The PDK used here is IHP SG13G2 with a modified .lib file: the timing, capacitance and power values were changed, while the .lef, .gds and wire RC files are unchanged. All results below are for the modified .lib, and differ from what the original PDK gives.

[src/rtl/pb3_pkg.sv]
// ============================================================================
// Module  : pb3_pkg
// Brief   : Shared state encoding and default constants for the ALU read side.
// Revision: 1.0
// ============================================================================
`default_nettype none

package pb3_pkg;

    localparam int C_DEF_WIDTH   = 16;
    localparam int C_DEF_TIMEOUT = 8;

    typedef enum logic [1:0] {
        ST_IDLE  = 2'd0,
        ST_WAIT  = 2'd1,
        ST_DRIVE = 2'd2,
        ST_TURN  = 2'd3
    } state_t;

endpackage

`default_nettype wire

[src/rtl/pb3_alu_read_if.sv]
// ============================================================================
// Module  : pb3_alu_read_if
// Brief   : ALU result / IBUS read handshake bundle.
// Revision: 1.0
// ============================================================================
`default_nettype none

interface pb3_alu_read_if #(
    parameter int WIDTH = pb3_pkg::C_DEF_WIDTH
);
    logic             nralu;
    logic [WIDTH-1:0] alu_y;
    logic             alu_l;
    logic             alu_v;
    logic             alu_valid;
    logic [WIDTH-1:0] ibus_out;
    logic             ibus_oe;
    logic             res_l;
    logic             res_v;
    logic             busy;
    logic             timeout;

    modport master (
        output nralu, alu_y, alu_l, alu_v, alu_valid,
        input  ibus_out, ibus_oe, res_l, res_v, busy, timeout
    );

    modport slave (
        input  nralu, alu_y, alu_l, alu_v, alu_valid,
        output ibus_out, ibus_oe, res_l, res_v, busy, timeout
    );
endinterface

`default_nettype wire

[src/rtl/pb3_rd_timeout.sv]
// ============================================================================
// Module  : pb3_rd_timeout
// Brief   : Saturating 3-bit wait counter with clear/enable and expiry flag.
// Revision: 1.0
// ============================================================================
`default_nettype none

module pb3_rd_timeout #(
    parameter int TIMEOUT = pb3_pkg::C_DEF_TIMEOUT
) (
    input  wire logic clk,
    input  wire logic nreset,
    input  wire logic clr,
    input  wire logic en,
    output logic      expired
);
    localparam logic [2:0] C_LAST = 3'(TIMEOUT - 1);
    localparam logic [2:0] C_MAX  = 3'd7;

    logic [2:0] r_count;

    always_ff @(posedge clk or negedge nreset) begin
        if (!nreset) begin
            r_count <= 3'd0;
        end else if (clr) begin
            r_count <= 3'd0;
        end else if (en && (r_count != C_MAX)) begin
            r_count <= r_count + 3'd1;
        end
    end

    assign expired = (r_count == C_LAST);

endmodule

`default_nettype wire

[src/rtl/pb3_alu_read.sv]
// ============================================================================
// Module  : pb3_alu_read
// Brief   : Captures ALU result/flags on a read request and drives them on IBUS.
// Revision: 1.0
// ============================================================================
`default_nettype none

module pb3_alu_read
    import pb3_pkg::*;
#(
    parameter int WIDTH   = C_DEF_WIDTH,
    parameter int TIMEOUT = C_DEF_TIMEOUT
) (
    input  wire logic       clk,
    input  wire logic       nreset,
    pb3_alu_read_if.slave   bus
);
    state_t           r_state;
    state_t           w_next;
    logic [WIDTH-1:0] r_hold;
    logic             r_l;
    logic             r_v;
    logic             r_oe;
    logic             r_busy;
    logic             r_to;

    logic w_capture;
    logic w_clr;
    logic w_en;
    logic w_set_to;
    logic w_expired;

    pb3_rd_timeout #(
        .TIMEOUT (TIMEOUT)
    ) u_timeout (
        .clk     (clk),
        .nreset  (nreset),
        .clr     (w_clr),
        .en      (w_en),
        .expired (w_expired)
    );

    // Valid wins over expiry in WAIT: a result arriving on the last edge is still taken.
    always_comb begin
        w_next    = r_state;
        w_capture = 1'b0;
        w_clr     = 1'b0;
        w_en      = 1'b0;
        w_set_to  = 1'b0;
        case (r_state)
            ST_IDLE: begin
                if (!bus.nralu) begin
                    if (bus.alu_valid) begin
                        w_capture = 1'b1;
                        w_next    = ST_DRIVE;
                    end else begin
                        w_clr  = 1'b1;
                        w_next = ST_WAIT;
                    end
                end
            end
            ST_WAIT: begin
                if (bus.nralu) begin
                    w_next = ST_IDLE;
                end else if (bus.alu_valid) begin
                    w_capture = 1'b1;
                    w_next    = ST_DRIVE;
                end else if (w_expired) begin
                    w_set_to = 1'b1;
                    w_next   = ST_TURN;
                end else begin
                    w_en = 1'b1;
                end
            end
            ST_DRIVE: begin
                if (bus.nralu) begin
                    w_next = ST_TURN;
                end
            end
            ST_TURN: begin
                w_next = ST_IDLE;
            end
            default: begin
                w_next = ST_IDLE;
            end
        endcase
    end

    // Outputs are registered from the next state so they line up with r_state.
    always_ff @(posedge clk or negedge nreset) begin
        if (!nreset) begin
            r_state <= ST_IDLE;
            r_hold  <= '0;
            r_l     <= 1'b0;
            r_v     <= 1'b0;
            r_oe    <= 1'b0;
            r_busy  <= 1'b0;
            r_to    <= 1'b0;
        end else begin
            r_state <= w_next;
            r_oe    <= (w_next == ST_DRIVE);
            r_busy  <= (w_next != ST_IDLE);
            if (w_capture) begin
                r_hold <= bus.alu_y;
                r_l    <= bus.alu_l;
                r_v    <= bus.alu_v;
            end
            if (w_set_to) begin
                r_to <= 1'b1;
            end
        end
    end

    assign bus.ibus_out = r_hold;
    assign bus.ibus_oe  = r_oe;
    assign bus.res_l    = r_l;
    assign bus.res_v    = r_v;
    assign bus.busy     = r_busy;
    assign bus.timeout  = r_to;

endmodule

`default_nettype wire

[src/flat_wrapper.sv]
// flat-port wrapper written by rule: the top's interface ports become plain ports
module pb3_alu_read_flat import pb3_pkg::*;
#(
    parameter int WIDTH   = C_DEF_WIDTH,
    parameter int TIMEOUT = C_DEF_TIMEOUT
)
  (clk, nreset, bus_nralu, bus_alu_y, bus_alu_l, bus_alu_v, bus_alu_valid, bus_ibus_out, bus_ibus_oe, bus_res_l, bus_res_v, bus_busy, bus_timeout);
  pb3_alu_read_if #(.WIDTH(WIDTH)) bus_i ();
  input  wire logic clk;
  input  wire logic nreset;
  input wire logic [$bits(bus_i.nralu)-1:0] bus_nralu;
  input wire logic [$bits(bus_i.alu_y)-1:0] bus_alu_y;
  input wire logic [$bits(bus_i.alu_l)-1:0] bus_alu_l;
  input wire logic [$bits(bus_i.alu_v)-1:0] bus_alu_v;
  input wire logic [$bits(bus_i.alu_valid)-1:0] bus_alu_valid;
  output wire logic [$bits(bus_i.ibus_out)-1:0] bus_ibus_out;
  output wire logic [$bits(bus_i.ibus_oe)-1:0] bus_ibus_oe;
  output wire logic [$bits(bus_i.res_l)-1:0] bus_res_l;
  output wire logic [$bits(bus_i.res_v)-1:0] bus_res_v;
  output wire logic [$bits(bus_i.busy)-1:0] bus_busy;
  output wire logic [$bits(bus_i.timeout)-1:0] bus_timeout;
  assign bus_i.nralu = bus_nralu;
  assign bus_i.alu_y = bus_alu_y;
  assign bus_i.alu_l = bus_alu_l;
  assign bus_i.alu_v = bus_alu_v;
  assign bus_i.alu_valid = bus_alu_valid;
  assign bus_ibus_out = bus_i.ibus_out;
  assign bus_ibus_oe = bus_i.ibus_oe;
  assign bus_res_l = bus_i.res_l;
  assign bus_res_v = bus_i.res_v;
  assign bus_busy = bus_i.busy;
  assign bus_timeout = bus_i.timeout;
  pb3_alu_read #(.WIDTH(WIDTH), .TIMEOUT(TIMEOUT)) u_core (.clk(clk), .nreset(nreset), .bus(bus_i));
endmodule
[config.mk]
export PLATFORM = ihp-sg13g2
export DESIGN_NAME = pb3_alu_read_flat
export DESIGN_NICKNAME = d
export VERILOG_FILES = /design/src/rtl/pb3_pkg.sv /design/src/rtl/pb3_alu_read_if.sv /design/src/rtl/pb3_rd_timeout.sv /design/src/rtl/pb3_alu_read.sv /design/src/flat_wrapper.sv
export SDC_FILE = /design/constraint.sdc
export NUM_CORES = 1
export LEC_CHECK = 0
export BUFFER_PORTS_ARGS = -buffer_cell sg13g2_buf_2
export CAP_MARGIN = 20
export CORE_MARGIN = 17
export CORE_UTILIZATION = 30
export DETAILED_ROUTE_END_ITERATION = 8
export LIB_FILES = /design/modified/sg13g2_stdcell_typ_1p20V_25C.lib
export SLEW_MARGIN = 20
export SYNTH_ARGS = -nofsm -noshare
export SYNTH_HDL_FRONTEND = slang
export SYNTH_SLANG_ARGS = --single-unit
[constraint.sdc]
create_clock -name clk -period 1.8 [get_ports clk]
set_input_delay 0.18 -clock clk [delete_from_list [all_inputs] [get_ports clk]]
set_output_delay 0.18 -clock clk [all_outputs]
set_load 0.005 [all_outputs]
[ihp-sg13g2_excerpts/config.mk]
# From ihp-sg13g2/config.mk (excerpt)
# The design's config.mk overrides what is set with ?=.
export DONT_USE_CELLS += \
sg13g2_lgcp_1 \
sg13g2_sighold \
sg13g2_slgcp_1 \
sg13g2_dfrbp_2
export CORE_MARGIN ?= 17.5
export PLACE_DENSITY ?= 0.65
export MIN_ROUTING_LAYER    ?= Metal2
export MAX_ROUTING_LAYER    ?= Metal5
[ihp-sg13g2_excerpts/tech.lef]
# From ihp-sg13g2/lef/sg13g2_tech.lef (excerpt)
LAYER Metal2
  TYPE ROUTING ;
  DIRECTION VERTICAL ;
  PITCH 0.48 ;
  WIDTH 0.20 ;
END Metal2
LAYER Metal3
  TYPE ROUTING ;
  DIRECTION HORIZONTAL ;
  PITCH 0.42 ;
  WIDTH 0.20 ;
END Metal3
LAYER Metal4
  TYPE ROUTING ;
  DIRECTION VERTICAL ;
  PITCH 0.48 ;
  WIDTH 0.20 ;
END Metal4
LAYER Metal5
  TYPE ROUTING ;
  DIRECTION HORIZONTAL ;
  PITCH 0.42 ;
  WIDTH 0.20 ;
END Metal5
# From ihp-sg13g2/lef/sg13g2_stdcell.lef (excerpt)
SITE CoreSite
  CLASS CORE ;
  SIZE 0.48 BY 3.78 ;
END CoreSite
[ihp-sg13g2_excerpts/setRC.tcl]
# From ihp-sg13g2/setRC.tcl (excerpt)
# Resistance in kohm and capacitance in pF, per um of wire. Final timing uses extracted values instead.
set_layer_rc -layer Metal2 -resistance 2.53519E-03 -capacitance 1.69121E-04
set_layer_rc -layer Metal3 -resistance 1.54329E-03 -capacitance 1.82832E-04
set_layer_rc -layer Metal4 -resistance 6.31424E-04 -capacitance 1.66454E-04
set_layer_rc -layer Metal5 -resistance 6.84051E-04 -capacitance 8.57431E-05
set_wire_rc -signal -resistance 2.07259E-03 -capacitance 1.73072E-04
set_wire_rc -clock -resistance 2.48603E-03 -capacitance 1.44812E-04
[ihp-sg13g2_excerpts/modified/cells.lib]
/* Modified .lib (not the original IHP SG13G2 values) */
/* Excerpt of the modified library that the flow read. It holds, for a selection of cell families,
   the type with the most instances after synthesis of run 1. It also covers part of the worst setup
   path after synthesis of run 1. Some of that path's arcs have their delay table, with only the
   index points near the path's slews and loads. Where several tables fit an arc's edges, the
   slowest sets its delay; tables that set no delay on this path are left out. Further tables are
   examples, with their first few index points only. Everything else is left out. */
/* /design/modified/sg13g2_stdcell_typ_1p20V_25C.lib (modified) */
library (sg13g2_stdcell_typ_1p20V_25C) {
  delay_model : table_lookup;
  capacitive_load_unit (1,pf);
  leakage_power_unit : "1pW";
  time_unit : "1ns";
  voltage_unit : "1V";
  nom_voltage : 1.2;
  power_lut_template (POWER_7x7ds1) {
    variable_1 : input_transition_time;
    variable_2 : total_output_net_capacitance;
  }
  lu_table_template (TIMING_DELAY_7x7ds1) {
    variable_1 : input_net_transition;
    variable_2 : total_output_net_capacitance;
  }
  power_lut_template (passive_POWER_7x1ds1) {
    variable_1 : input_transition_time;
  }
  cell (sg13g2_a21oi_1) {
    area : 9.072;
    cell_leakage_power : 203.769;
    pin (Y) {
      direction : "output";
      function : "!((A1*A2)+B1)";
      timing () {
        related_pin : "A1";
        timing_sense : negative_unate;
        timing_type : combinational;
        cell_rise (TIMING_DELAY_7x7ds1) {
          index_1 ("0.0186, 0.0966");
          index_2 ("0.001, 0.0234");
          values ( \
            "0.0258006, 0.0982867", \
            "0.0399563, 0.116139" \
          );
        }
      }
    }
    pin (A1) {
      direction : "input";
      capacitance : 0.00283308;
    }
    pin (A2) {
      direction : "input";
      capacitance : 0.00286652;
    }
    pin (B1) {
      direction : "input";
      capacitance : 0.00270559;
    }
  }
  cell (sg13g2_and4_1) {
    area : 14.5152;
    cell_leakage_power : 340.276;
    pin (X) {
      direction : "output";
      function : "(A*B*C*D)";
      timing () {
        related_pin : "A";
        timing_sense : positive_unate;
        timing_type : combinational;
        cell_rise (TIMING_DELAY_7x7ds1) {
          index_1 ("0.0186, 0.0966");
          index_2 ("0.001, 0.0234");
          values ( \
            "0.100129, 0.173052", \
            "0.126597, 0.200123" \
          );
        }
      }
    }
    pin (A) {
      direction : "input";
      capacitance : 0.00270154;
    }
    pin (B) {
      direction : "input";
      capacitance : 0.0028452;
    }
    pin (C) {
      direction : "input";
      capacitance : 0.00283996;
    }
    pin (D) {
      direction : "input";
      capacitance : 0.00284903;
    }
  }
  cell (sg13g2_buf_16) {
    area : 45.36;
    cell_leakage_power : 3671.28;
    pin (X) {
      direction : "output";
      function : "A";
      timing () {
        related_pin : "A";
        timing_sense : positive_unate;
        timing_type : combinational;
        cell_fall (TIMING_DELAY_7x7ds1) {
          index_1 ("0.0186, 0.0966");
          index_2 ("0.001, 0.3744, 0.624");
          values ( \
            "0.0631229, 0.12956, 0.165312", \
            "0.100157, 0.167888, 0.203552" \
          );
        }
      }
    }
    pin (A) {
      direction : "input";
      capacitance : 0.0139809;
    }
  }
  cell (sg13g2_buf_8) {
    area : 23.5872;
    pin (X) {
      direction : "output";
      function : "A";
      timing () {
        related_pin : "A";
        timing_sense : positive_unate;
        timing_type : combinational;
        cell_fall (TIMING_DELAY_7x7ds1) {
          index_1 ("0.0186, 0.0966, 0.174");
          index_2 ("0.001, 0.1872, 0.312");
          values ( \
            "0.0630408, 0.128584, 0.164302", \
            "0.100198, 0.166951, 0.202729", \
            "0.124937, 0.193854, 0.229647" \
          );
        }
      }
    }
    pin (A) {
      direction : "input";
      capacitance : 0.00702394;
    }
  }
  cell (sg13g2_dfrbpq_1) {
    area : 48.9888;
    cell_leakage_power : 954.665;
    pin (Q) {
      direction : "output";
      function : "IQ";
      timing () {
        related_pin : "CLK";
        timing_sense : non_unate;
        timing_type : rising_edge;
        cell_fall (TIMING_DELAY_7x7ds1) {
          index_1 ("0.0186, 0.0966");
          index_2 ("0.001, 0.0234");
          values ( \
            "0.145028, 0.196571", \
            "0.18038, 0.232042" \
          );
        }
      }
    }
    pin (CLK) {
      direction : "input";
      capacitance : 0.00293586;
      internal_power () {
        rise_power (passive_POWER_7x1ds1) {
          index_1 ("0.0186, 0.0966");
          values ( \
            "0.0149132, 0.0143917" \
          );
        }
      }
    }
    pin (D) {
      direction : "input";
      capacitance : 0.0015048;
    }
    pin (RESET_B) {
      direction : "input";
      capacitance : 0.00539186;
    }
    ff (IQ,IQN) {
      clear : "RESET_B'";
      clocked_on : "CLK";
      next_state : "D";
    }
  }
  cell (sg13g2_inv_1) {
    area : 5.4432;
    cell_leakage_power : 111.516;
    pin (Y) {
      direction : "output";
      function : "!(A)";
      timing () {
        related_pin : "A";
        timing_sense : negative_unate;
        timing_type : combinational;
        cell_rise (TIMING_DELAY_7x7ds1) {
          index_1 ("0.0186, 0.0966, 0.174");
          index_2 ("0.001, 0.0234");
          values ( \
            "0.0191252, 0.0789541", \
            "0.0370451, 0.118462", \
            "0.0459971, 0.149758" \
          );
        }
      }
    }
    pin (A) {
      direction : "input";
      capacitance : 0.00349829;
    }
  }
  cell (sg13g2_mux2_1) {
    area : 18.144;
    cell_leakage_power : 330.094;
    pin (X) {
      direction : "output";
      function : "(!S*A0)+(S*A1)";
      timing () {
        related_pin : "S";
        timing_sense : negative_unate;
        timing_type : combinational;
        when : "(A0 * !A1)";
        cell_rise (TIMING_DELAY_7x7ds1) {
          index_1 ("0.0186, 0.0966");
          index_2 ("0.001, 0.0234, 0.039");
          values ( \
            "0.0774265, 0.123819, 0.153086", \
            "0.0997382, 0.1462, 0.175477" \
          );
        }
      }
      internal_power () {
        related_pin : "S";
        rise_power (POWER_7x7ds1) {
          index_1 ("0.0186, 0.0966");
          index_2 ("0.001, 0.0234");
          values ( \
            "0.0170643, 0.0177799", \
            "0.0168926, 0.0175719" \
          );
        }
      }
    }
    pin (A0) {
      direction : "input";
      capacitance : 0.00275274;
    }
    pin (A1) {
      direction : "input";
      capacitance : 0.00285576;
    }
    pin (S) {
      direction : "input";
      capacitance : 0.00499981;
    }
  }
  cell (sg13g2_nand2_1) {
    area : 7.2576;
    cell_leakage_power : 128.368;
    pin (Y) {
      direction : "output";
      function : "!(A*B)";
    }
    pin (A) {
      direction : "input";
      capacitance : 0.00259734;
    }
    pin (B) {
      direction : "input";
      capacitance : 0.00268031;
    }
  }
  cell (sg13g2_nand2_2) {
    area : 10.8864;
    pin (Y) {
      direction : "output";
      function : "!(A*B)";
      timing () {
        related_pin : "B";
        timing_sense : negative_unate;
        timing_type : combinational;
        cell_fall (TIMING_DELAY_7x7ds1) {
          index_1 ("0.0186, 0.0966, 0.174");
          index_2 ("0.001, 0.0468, 0.078");
          values ( \
            "0.0258256, 0.102552, 0.153751", \
            "0.0441637, 0.131018, 0.182768", \
            "0.0544593, 0.155311, 0.209406" \
          );
        }
      }
    }
    pin (A) {
      direction : "input";
      capacitance : 0.00503246;
    }
    pin (B) {
      direction : "input";
      capacitance : 0.00514182;
    }
  }
  cell (sg13g2_nor2_2) {
    area : 10.8864;
    pin (Y) {
      direction : "output";
      function : "!(A+B)";
      timing () {
        related_pin : "A";
        timing_sense : negative_unate;
        timing_type : combinational;
        cell_rise (TIMING_DELAY_7x7ds1) {
          index_1 ("0.0186, 0.0966, 0.174");
          index_2 ("0.001, 0.0234, 0.039");
          values ( \
            "0.0260004, 0.070094, 0.10003", \
            "0.0414005, 0.0903527, 0.120814", \
            "0.0492297, 0.106082, 0.13832" \
          );
        }
      }
    }
    pin (A) {
      direction : "input";
      capacitance : 0.00539709;
    }
    pin (B) {
      direction : "input";
      capacitance : 0.00521202;
    }
  }
  cell (sg13g2_nor3_2) {
    area : 16.3296;
    cell_leakage_power : 295.279;
    pin (Y) {
      direction : "output";
      function : "!(A+B+C)";
    }
    pin (A) {
      direction : "input";
      capacitance : 0.00535651;
    }
    pin (B) {
      direction : "input";
      capacitance : 0.00534917;
    }
    pin (C) {
      direction : "input";
      capacitance : 0.00518182;
    }
  }
  cell (sg13g2_o21ai_1) {
    area : 9.072;
    cell_leakage_power : 293.805;
    pin (Y) {
      direction : "output";
      function : "!((A1+A2)*B1)";
      timing () {
        related_pin : "A1";
        timing_sense : negative_unate;
        timing_type : combinational;
        cell_rise (TIMING_DELAY_7x7ds1) {
          index_1 ("0.0186, 0.0966, 0.174");
          index_2 ("0.001, 0.0234");
          values ( \
            "0.051468, 0.172193", \
            "0.0734182, 0.197145", \
            "0.0876907, 0.218499" \
          );
        }
      }
      internal_power () {
        related_pin : "B1";
        rise_power (POWER_7x7ds1) {
          index_1 ("0.0186, 0.0966");
          index_2 ("0.001, 0.0234");
          values ( \
            "0.00195054, 0.00254204", \
            "0.0017739, 0.00227019" \
          );
        }
      }
    }
    pin (A1) {
      direction : "input";
      capacitance : 0.00289953;
    }
    pin (A2) {
      direction : "input";
      capacitance : 0.00287292;
    }
    pin (B1) {
      direction : "input";
      capacitance : 0.00276028;
    }
  }
}
# results with the modified .lib
Use of the excerpt's cells after synthesis of run 1
{ "synth_cell_usage": {"columns": ["cell", "count", "area_um2"], "rows": [
  ["dfrbpq_1", 26, 1273.7],
  ["mux2_1", 11, 199.6],
  ["o21ai_1", 5, 45.4],
  ["nand2_1", 5, 36.3],
  ["inv_1", 4, 21.8],
  ["a21oi_1", 3, 27.2],
  ["buf_16", 1, 45.4],
  ["buf_8", 1, 23.6],
  ["nor3_2", 1, 16.3],
  ["and4_1", 1, 14.5],
  ["nand2_2", 1, 10.9],
  ["nor2_2", 1, 10.9],
  ["other types (7)", 14, 217.7],
  ["all cells", 74, 1943.2]
]} }

Slew, load and delay along the worst setup path after synthesis of run 1
OpenSTA, ideal clock, no wires.
{ "synth_launch": {"path_type": "register to register", "launch_clk_at_ns": 0.0000} }
{ "synth_arcs": {"columns": ["cell", "pins", "edges", "in_slew_ns", "load_pF", "cell_delay_ns"], "rows": [
  ["dfrbpq_1", "CLK -> Q", "rise -> fall", 0.0000, 0.0222, 0.1854],
  ["nor2_2", "A -> Y", "fall -> rise", 0.0708, 0.0082, 0.0515],
  ["nand2_2", "B -> Y", "rise -> fall", 0.0370, 0.0069, 0.0404],
  ["buf_8", "A -> X", "fall -> fall", 0.0265, 0.0533, 0.0852],
  ["buf_16", "A -> X", "fall -> fall", 0.0355, 0.0495, 0.0798],
  ["mux2_1", "S -> X", "fall -> rise", 0.0257, 0.0015, 0.0805]
]} }
{ "synth_path_end": {"arrival_ns": 0.5229, "t_required_ns": 1.6918, "setup_slack_ns": 1.1690} }

# results with the modified .lib
==> results.md, run 1 <==
* Status: finished clean
* Vias at 699
* Clock insertion delay at the later pin of the skew report at between 0.15 and 0.2 ns
* Crit-path slowest cell: dfrbpq_1
* Layout cell share with drive strength beyond 1 at between 40% and 50%
* # resized after CTS at 0
* Overall Global Routing Usage at 3.74%
* Fin crit share at 51.3%
* Final Hold Fails at 0
* Pins over their fanout limit at 0
* Buffers on Ports at 42
* Tap Count at 0
* Worst VDD drop at 0.00409 V
* Total Neg Setup Slack at 0 ns
* CTS Buf Count at 5
* Worst Setup End Kind: register
* Htree depth at 2
* Static Leakage at approximately 0.41 uW
* Antenna Nets Post-Route at 0
* Largest delay share family, worst path: buffers and inverters
* First-pass GRT wire length at 5240 um
* Flops & latches, synth at 26
* CP Data Required Time at 1.88 ns
* Hold Crit Class: in2reg
* Critical path class: reg2reg
* Routed wire per std cell at 27.5 um
* Worst-path fanout max at 8
* PD cells at between 1000 and 1500 nW/um^2
* Critical path buffers and inverters at 2
* CP Launch Type: register
* Max cap viols at 0
* Seq/Total Area, Yosys at 65.5%
* Core Area at about 6100 sq um
* Syn Area/Cell at 26.3 sq um
* Syn_nets at 96
* I/O pins at 43
* Most frequent cells in the layout: buf_2 (43), dfrbpq_1 (26), mux2_1 (11), mux2_2 (8), buf_4 (7)
* Area growth from synthesis to layout at 23.2%
* Post-Synthesis Cells at 74
* Max clock buf depth at 2
* DIE HEIGHT at 114 um
* Arrival time worst endpoint at ~1.0 ns
* Max stage delay on crit path at 0.24 ns
* Final setup fails at 0
* Cells after DPL at 119
* Row Count at 20
* Mapped Area at a little under 2000 sq um
* Min-Delay Path Depth at 2
* Worst slew pin tran at 0.235 ns
* DR pass1 iterations at 2
* Reg-to-reg slack, setup at 0.88 ns
* Vias in the first global route at 761
* Grt total ovfl at 0
* Postcts setup bufs at 0
* CTS hold repair buffers at 0
* Max Fclk at 1080 MHz
* Die W at 114 um
* Starting Density at 32.1%
* Clock skew at 0.00307 ns
* Clk pin slew, worst setup/hold paths at around 0.050 ns
* Number of stages on the worst setup path at 5
* Slew headroom at 90.6%
* Routability-driven placement congestion ratio at roughly 0.45
* Hpwl dp at 2860 um
* WL final at around 3500 um
* Antenna Cells at 0
* RSZ-0062 raised after global routing: no
* Cell chain of the critical path: nor2_2, nand2_2, buf_2, buf_1, mux2_1
* Crit path launch: u_core.r_state[1]
* Fin. max-slew vios at 0
* Crit path to: u_core.bus.ibus_out[0]
* Non-Filler Instances at 126
* Initial antenna violation count at 0
* Reg-to-Reg End: u_core.bus.ibus_out[0]
* CTS sink count at 26
* Vias/cell at 5.55
* R2R Path Start: u_core.r_state[1]
* CTS tree: built
* Iteration-0 DRC count of the detailed router at 20
* Worst reg2reg path depth at 5
* Time the worst path needs with I/O delays and setup at about 0.9 ns
* Commonest non-fill, non-tap cell in the layout: buf_2
* Root Buffer: buf_4
* # DRC at 0
* Nets at between 100 and 150
* Largest net degree at the start of global routing at 9
* Synth cell types at 19
* Die ar. at 13,100 sq um
* Yosys warning count at 1
==> cell type report <==
cell class | count | area [sq um]
clock buffers | 7 | 102
fillers | 366 | 3670
inverters | 4 | 21.8
multi-input cells | 42 | 579
flip-flops and latches | 26 | 1270
repair buffers | 47 | 419
==> kinds of logic (layout without fill, tap and decap cells) <==
family	Yosys count	after routing	synth area share, %
buffers and inverters	6	58	4.67
AOI/OAI and AO/OA	10	10	4.95
DFF	26	26	65.5
muxes	19	19	18.5
and+or+nand+nor	13	13	6.35
==> routing by layer <==
layer / track usage (%) / routed length [um] / up-vias
Metal5: 0 / 0 / -
Metal3: 5.96 / 1490 / 0
Metal4: 0 / 0 / 0
Metal2: 9.43 / 1980 / 316
Metal1: - / - / 383
==> metrics by stage <==
step	total power, uW	util [%]	hold WS [ns]	instance area (sq um)	worst slack, ns
6_report	2600	39.5	0.132	2400	0.877
5_1_grt	2700	39.5	0.127	2400	0.820
4_1_cts	2620	39.5	0.129	2400	0.868
3_5_place_dp	2270	37.8	0.252	2290	0.847
3_3_place_gp	2260	37.8	0.247	2290	0.880
2_1_floorplan	1980	-	0.226	1940	1.17
==> worst reg2reg max path, stage by stage (launching register included) <==
cell,delay [ns]
dfrbpq_1,0.24
nor2_2,0.05
nand2_2,0.06
buf_2,0.15
buf_1,0.20
mux2_1,0.13
==> how the worst min path moves through the flow <==
stage / startpoint / end / slack, ns
after detailed placement: u_core.u_timeout.r_count[1] / u_core.u_timeout.r_count[1] / 0.25
after global placement: u_core.u_timeout.r_count[1] / u_core.u_timeout.r_count[1] / 0.25
after floorplan: bus_nralu / u_core.bus.ibus_oe / 0.23
final: bus_nralu / u_core.bus.ibus_oe / 0.13
after CTS: bus_nralu / u_core.bus.ibus_oe / 0.13
after global routing: bus_alu_y[13] / u_core.bus.ibus_out[13] / 0.13
==> report_power, final <==
part / switching (uW) / internal [uW] / total, uW
Clock: 120 / 236 / 356
Combinational: 145 / 473 / 619
Sequential: 99.5 / 1530 / 1630
==> Yosys cell counts, drive strengths merged <==
cell | number | area share, %
nor3 | 1 | 0.84
nor2 | 2 | 0.93
nand2 | 6 | 2.4
buf | 2 | 3.5
nor2b | 1 | 0.47
dfrbpq | 26 | 66
o21ai | 5 | 2.3
and4 | 1 | 0.75
a22oi | 1 | 0.56
mux2 | 19 | 18
and2 | 1 | 0.47
inv | 4 | 1.1
a21o | 1 | 0.65
a21oi | 3 | 1.4
nand3 | 1 | 0.47
==> sequential cells by signal, summed over array words and instances, names as in the netlist <==
register                  cells
u_core.bus.res_v              1
u_core.bus.res_l              1
u_core.bus.ibus_out          16
u_core.bus.timeout            1
u_core.r_state                2
u_core.u_timeout.r_count      3
u_core.bus.ibus_oe            1
u_core.bus.busy               1
No activity file was read; power rests on OpenSTA's default activity.
==> run 2, diff against run 1 <==
==> constraint.sdc (replaced) <==
create_clock -name clk -period 0.9 [get_ports clk]
set_input_delay 0.09 -clock clk [delete_from_list [all_inputs] [get_ports clk]]
set_output_delay 0.09 -clock clk [all_outputs]
set_load 0.005 [all_outputs]
# results with the modified .lib
==> run 2 against run 1 <==
Net effect:
- cell count is 0.79% higher
- register-to-register slack worse by 0.71 ns
- final area is 0.38% higher
- global-route usage is 0.096 points lower
- sequential share of layout area is 0.20 points lower
- sequential power is 100% higher
- first-iteration DRC count is 60% higher
- critical endpoint is now u_core.bus.ibus_out[1]
==> results.md, run 2 (synthesis gave the netlist of run 1 again) <==
* Tap Count at 0 (unchanged)
* Max clock buf depth at 2 (unchanged)
* Vias in the first global route at 755 (-0.79%)
* Status: finished clean
* Clock Power Share at 13.7% (about the same)
* Vias/cell at 5.35 (-3.5%)
* Commonest non-fill, non-tap cell in the layout: buf_2
* Nets at 149 (+0.68%)
* Htree depth at 2 (unchanged)
* Multi-input logic area at 579 sq um (unchanged)
* CTS Buf Count at 5 (unchanged)
* Vias at 680 (-2.7%)
* Hold Crit Class: in2reg
* DR pass1 iterations at 4 (+2)
* Overall Global Routing Usage at 3.65% (-0.096 points)
* Row Count at 20 (unchanged)
* # resized after CTS at 0 (unchanged)
* Gr busiest metal: Metal2
* Critical path class: reg2reg
* First-pass GRT wire length at 5130 um (-2.2%)
* Post-DP Area at 2300 sq um (+0.40%)
* Root Buffer: buf_4
* Fin crit share at 81.5% (+30 points)
* Max stage delay on crit path at 0.22 ns (-0.02 ns)
* Die ar. at 13,100 sq um (unchanged)
* Max FFs per register at 16 (unchanged)
* Buffers on Ports at 42 (unchanged)
* Max cap viols at 0 (unchanged)
* Starting Density at 32.1% (unchanged)
* Fin. max-slew vios at 0 (unchanged)
* Final Hold Fails at 0 (unchanged)
* CTS hold repair buffers at 0 (unchanged)
* Die W at 114 um (unchanged)
* GR Util Metal2 at 9.36% (-0.074 points)
* Switching share of power at 14.2% (+0.17 points)
* # DRC at 0 (unchanged)
* CTS tree: built
* Layout fillers at 370 (+1.1%)
* I/O pins at 43 (unchanged)
* Final setup fails at 0 (unchanged)
* Antenna Cells at 0 (unchanged)
* Postcts setup bufs at 0 (unchanged)
* Int Pwr at 4480 uW (+100%)
* Worst VDD drop at 0.00665 V (+63%)
* Clock skew at 0.00179 ns (-0.00128 ns)
* Part of the power in registers at 62.5% (about the same)
* Grt total ovfl at 0 (unchanged)
* RSZ-0062 raised after global routing: no
* Cell chain of the critical path: nor2_2, nand2_2, buf_2, mux2_1
* Arrival time worst endpoint at 0.81 ns (-0.20 ns)
* Register area at 1270 sq um (unchanged)
* Crit-path slowest cell: dfrbpq_1
* Time the worst path needs with I/O delays and setup at 0.734 ns (-0.189 ns)
* Switch Pwr at 740 uW (+100%)
* Layout cell share with drive strength beyond 1 at 48.8% (+0.41 points)
* Hpwl dp at 2920 um (+2.3%)
* Initial antenna violation count at 0 (unchanged)
* WL final at 3490 um (+0.43%)
* Worst Setup End Kind: register
* Routed wire per std cell at 27.4 um (-0.36%)
* Antenna Nets Post-Route at 0 (unchanged)
* Metal4 Usage GRT at 0% (unchanged)
* Static Leakage at 0.410 uW (-0.52%)
* DIE HEIGHT at 114 um (unchanged)
* Area growth from synthesis to layout at 23.7%
* CTS sink count at 26 (unchanged)
* Combinational power share at 23.8% (about the same)
* Worst-path fanout max at 8 (unchanged)
* Clk pin slew, worst setup/hold paths at 0.05 ns (about the same)
* CP Data Required Time at 0.98 ns (-0.90 ns)
* Routability-driven placement congestion ratio at 0.453 (+0.98%)
* Largest net degree at the start of global routing at 9 (unchanged)
* Core Area at 6060 sq um (unchanged)
* Design Area, Final at 2400 sq um (+0.38%)
* Worst slew pin tran at 0.236 ns (+0.000704 ns)
* Total Neg Setup Slack at 0 ns (unchanged)
* Iteration-0 DRC count of the detailed router at 32 (+60%)
* Pins over their fanout limit at 0 (unchanged)
* CP Launch Type: register
* Most frequent cells in the layout: buf_2 (44), dfrbpq_1 (26), mux2_1 (11), mux2_2 (8), buf_4 (7)
* Max Fclk at 1360 MHz (+26%)
* Clock insertion delay at the later pin of the skew report at 0.18 ns (about the same)
* Slew headroom at 90.6% (about the same)
* Grt Metal3 use at 5.67% (-0.28 points)
* PD cells at 2170 nW/um^2 (+100%)
run 2: through the flow:
stage / power (uW) / setup WS [ns] / utilization (%) / hold slack (ns) / std cells
6_report: 5220 / 0.166 / 39.7 / 0.0434 / 127
3_5_place_dp: 4560 / 0.165 / 38.0 / 0.234 / 120
5_1_grt: 5410 / 0.127 / 39.7 / 0.0320 / 127
3_3_place_gp: 4520 / 0.199 / 38.0 / 0.230 / 120
4_1_cts: 5270 / 0.150 / 39.7 / 0.0374 / 127
2_1_floorplan: 3970 / 0.269 / - / 0.136 / 74
run 2: final timing paths:
check	cells after the start	end	from	slack (ns)
setup / recovery	4	u_core.bus.ibus_out[1]	u_core.r_state[1]	0.17
hold / removal	2	u_core.bus.ibus_oe	bus_nralu	0.04
setup reg to reg	4	u_core.bus.ibus_out[1]	u_core.r_state[1]	0.17
hold reg to reg	2	u_core.bus.timeout	u_core.bus.timeout	0.26
max in group asynchronous	2	u_core.bus.ibus_out[0]	nreset	0.47
min in group asynchronous	1	u_core.bus.ibus_out[3]	nreset	0.13
run 2: layout make-up:
cell class	instances	area share, %
clock buffer	7	4.23
inverter	4	0.906
timing repair buffer	48	17.8
multi-input combinational	42	24.1
sequential	26	53.0
run 2: worst max-delay path, delay by kind of cell (launching register included):
| family | cells | cell delay, ns |
|---|---|---|
| muxes | 1 | 0.10 |
| buffers and inverters | 1 | 0.15 |
| and+or+nand+nor | 2 | 0.16 |
| DFF | 1 | 0.22 |
run 2: power by group through the flow:
stage / combinational (uW) / clock, uW / sequential, uW
floorplan: 706 / 0 / 3260
global placement: 1240 / 0 / 3280
detailed placement: 1260 / 0 / 3300
CTS: 1260 / 730 / 3270
global route: 1320 / 769 / 3320
finish: 1240 / 713 / 3260
run 2: metal layers:
metal   part of all wire, %  wire (um)
Metal2                   59       2050
Metal3                   41       1430
Metal4                0.086          3
Metal5                    0          0
==> run 3, diff against run 2 <==
--- a/config.mk
+++ b/config.mk
@@ -5,6 +5,7 @@
 export SDC_FILE = /design/constraint.sdc
 export NUM_CORES = 1
 export LEC_CHECK = 0
+export ABC_AREA = 1
 export BUFFER_PORTS_ARGS = -buffer_cell sg13g2_buf_2
 export CAP_MARGIN = 20
 export CORE_MARGIN = 17
==> constraint.sdc (replaced) <==
create_clock -name clk -period 0.8 [get_ports clk]
set_input_delay 0.08 -clock clk [delete_from_list [all_inputs] [get_ports clk]]
set_output_delay 0.08 -clock clk [all_outputs]
set_load 0.005 [all_outputs]
# results with the modified .lib
==> run 3 against run 2 <==
Net effect:
- final area increased by 8.6%
- clock skew increased by 0.0041 ns
- first-iteration DRC count decreased by 16%
- area after synthesis rose by 9.8%
- critical path type unchanged
- critical endpoint is now u_core.u_timeout.r_count[1]
==> results.md, run 3 <==
* DIE HEIGHT at 118 um (+3.4%)
* Buffers on Ports at 42 (unchanged)
* Critical path class: reg2reg
* Row Count at 21 (+5.0%)
* Die ar. at 14,000 sq um (+6.8%)
* First-pass GRT wire length at 5900 um (+15%)
* CP most frequent cell: nor2_1
* Clk pin slew, worst setup/hold paths at 0.05 ns (about the same)
* CP Data Required Time at 0.89 ns (-0.09 ns)
* Final Hold Fails at 0 (unchanged)
* Clock skew at 0.00591 ns (+0.00412 ns)
* Final Core Density at 39.2% (-0.51 points)
* Vias/cell at 4.88 (-9.0%)
* Multi-input logic area at 597 sq um (+3.1%)
* Fin crit share at 85.7% (+4.1 points)
* DR pass1 iterations at 2 (-2)
* Yosys warning count at 1 (unchanged)
* Fin. max-slew vios at 0 (unchanged)
* Design Area, Final at 2610 sq um (+8.6%)
* Commonest non-fill, non-tap cell in the layout: buf_2
* Commonest cells post-synth: dfrbpq_1 (26), nor2_1 (24), inv_1 (21), a21oi_2 (12), a21oi_1 (11)
* Ys flop type: dfrbpq_1
* Syn Area/Cell at 18.7 sq um (-29%)
* Clock insertion delay at the later pin of the skew report at 0.19 ns (about the same)
* Vias at 858 (+26%)
* Crit-path slowest cell: dfrbpq_1
* Layout cell share with drive strength beyond 1 at 39.2% (-9.6 points)
* Max stage delay on crit path at 0.18 ns (-0.04 ns)
* Largest delay share family, worst path: simple AND/OR/NAND/NOR gates
* Worst slew pin tran at 0.176 ns (-0.0599 ns)
* Largest net degree at the start of global routing at 9 (unchanged)
* Routed wire per std cell at 21.1 um (-23%)
* Vias in the first global route at 985 (+30%)
* Antenna Nets Post-Route at 0 (unchanged)
* Most common cell in the synthesized netlist: dfrbpq_1
* Die W at 118 um (+3.4%)
* Final setup fails at 0 (unchanged)
* Worst VDD drop at 0.0254 V (+280%)
* Yosys top cell by area: dfrbpq_1
* Register area at 1270 sq um (unchanged)
* Synth area leaders: dfrbpq_1 (60%), a21oi_2 (8.2%), nor2_1 (8.2%)
* Core Area at 6670 sq um (+10%)
* Mapped Area at 2130 sq um (+9.8%)
* Routability-driven placement congestion ratio at 0.555 (+22%)
* Slew headroom at 93.0% (+2.4 points)
* Hold Crit Class: in2reg
* Htree depth at 2 (unchanged)
* Pins over their fanout limit at 0 (unchanged)
* Critical path buffers and inverters at 2 (+1)
* Area growth from synthesis to layout at 22.4%
* CP Launch Type: register
* RSZ-0062 raised after global routing: no
* Static Leakage at 0.450 uW (+9.8%)
* Time the worst path needs with I/O delays and setup at 0.685 ns (-0.0483 ns)
* PD cells at 2170 nW/um^2 (-0.10%)
* Worst-path fanout max at 4 (-4)
* Hpwl dp at 3060 um (+4.5%)
* I/O pins at 43 (unchanged)
* CTS hold repair buffers at 0 (unchanged)
* Post-Synthesis Cells at 114 (+54%)
* Flops & latches, synth at 26 (unchanged)
* # resized after CTS at 0 (unchanged)
* Worst slack, placed at 0.123 ns (-0.0423 ns)
* Worst Setup End Kind: register
* Root Buffer: buf_4
* CTS sink count at 26 (unchanged)
* Grt total ovfl at 0 (unchanged)
* Antenna Cells at 0 (unchanged)
* Starting Density at 32.0% (-0.066 points)
* Tap Count at 0 (unchanged)
* CTS tree: built
* Syn_nets at 136 (+42%)
* Yosys top cell area share at 59.7% (-5.9 points)
* Cell chain of the critical path: buf_1, nor2_2, nand2_1, nor2_1, nor2b_1, nor2_1, inv_1
* Initial antenna violation count at 0 (unchanged)
* WL final at 3710 um (+6.3%)
* Total Neg Setup Slack at 0 ns (unchanged)
* Non-Filler Instances at 176 (+39%)
* Cells after DPL at 169 (+41%)
* Max FFs per register at 16 (unchanged)
* Status: finished clean
* # DRC at 0 (unchanged)
* Iteration-0 DRC count of the detailed router at 27 (-16%)
* Layout fillers at 431 (+16%)
* Postcts setup bufs at 0 (unchanged)
* Seq/Total Area, Yosys at 59.7% (-5.9 points)
* Synth cell types at 15 (-4)
* Setup ws final at 0.115 ns (-0.0517 ns)
* Arrival time worst endpoint at 0.78 ns (-0.03 ns)
* CTS Buf Count at 5 (unchanged)
* Post-DP Area at 2510 sq um (+9.0%)
* Max cap viols at 0 (unchanged)
* Max clock buf depth at 2 (unchanged)
* Nets at 198 (+33%)
* Max Fclk at 1460 MHz (+7.1%)
* Most frequent cells in the layout: buf_2 (47), dfrbpq_1 (26), nor2_1 (24), inv_1 (21)
* Overall Global Routing Usage at 3.84% (+0.19 points)
run 3: cell types whose count changed after synthesis, sizes merged, moves of 2 or more:
cell   previous run  this run
o21ai             5         0
nor2              2        25
a21oi             3        23
buf               2         4
nand3             1         3
inv               4        22
mux2             19         0
run 3: logic make-up (layout without fill, tap and decap cells):
logic type	Yosys count	after routing	synth area share, %
simple gates	36	36	13.3
flops	26	26	59.7
compound gates	25	25	14.0
buf+inv	26	88	12.3
xor+xnor	1	1	0.680
run 3: where the power goes:
part	switching [uW]	internal, uW
Clock	274	532
Combinational	458	802
Sequential	190	3400
Total	923	4740
run 3: worst register-to-register path: cells and delay by family, from the launching register on:
family | cells | stage delay, ns
AND/OR/NAND/NOR | 5 | 0.28
buffers and inverters | 2 | 0.13
flip-flops | 1 | 0.18
run 3: worst paths after layout:
| check | from | cells past startpoint | to | slack [ns] |
|---|---|---|---|---|
| setup reg to reg | u_core.r_state[1] | 7 | u_core.u_timeout.r_count[1] | 0.11 |
| hold / removal | bus_alu_y[8] | 3 | u_core.bus.ibus_out[8] | 0.02 |
| hold reg to reg | u_core.bus.timeout | 1 | u_core.bus.timeout | 0.24 |
| min in group asynchronous | nreset | 1 | u_core.bus.ibus_out[2] | 0.12 |
| setup / recovery | u_core.r_state[1] | 7 | u_core.u_timeout.r_count[1] | 0.11 |
| max in group asynchronous | nreset | 2 | u_core.bus.ibus_out[1] | 0.44 |
run 3: layer usage:
| metal | up-vias | GRT usage (%) | wire length (um) |
|---|---|---|---|
| Metal1 | 497 | - | - |
| Metal2 | 361 | 8.50 | 1870 |
| Metal3 | 0 | 6.99 | 1840 |
| Metal4 | 0 | 0 | 0 |
| Metal5 | - | 0 | 0 |
run 3: cell type report:
class,instances,area share (%)
sequential,26,48.8
multi-input combinational,62,22.9
timing repair buffer,59,19.7
inverter,22,4.80
clock buffer,7,3.89
run 3: per-stage QoR:
stage | power, uW | hold WS, ns
final | 5660 | 0.0243
after detailed placement | 4920 | 0.222
after global routing | 5900 | 0.0147
after global placement | 4900 | 0.220
after CTS | 5710 | 0.0189
after floorplan | 4260 | 0.154
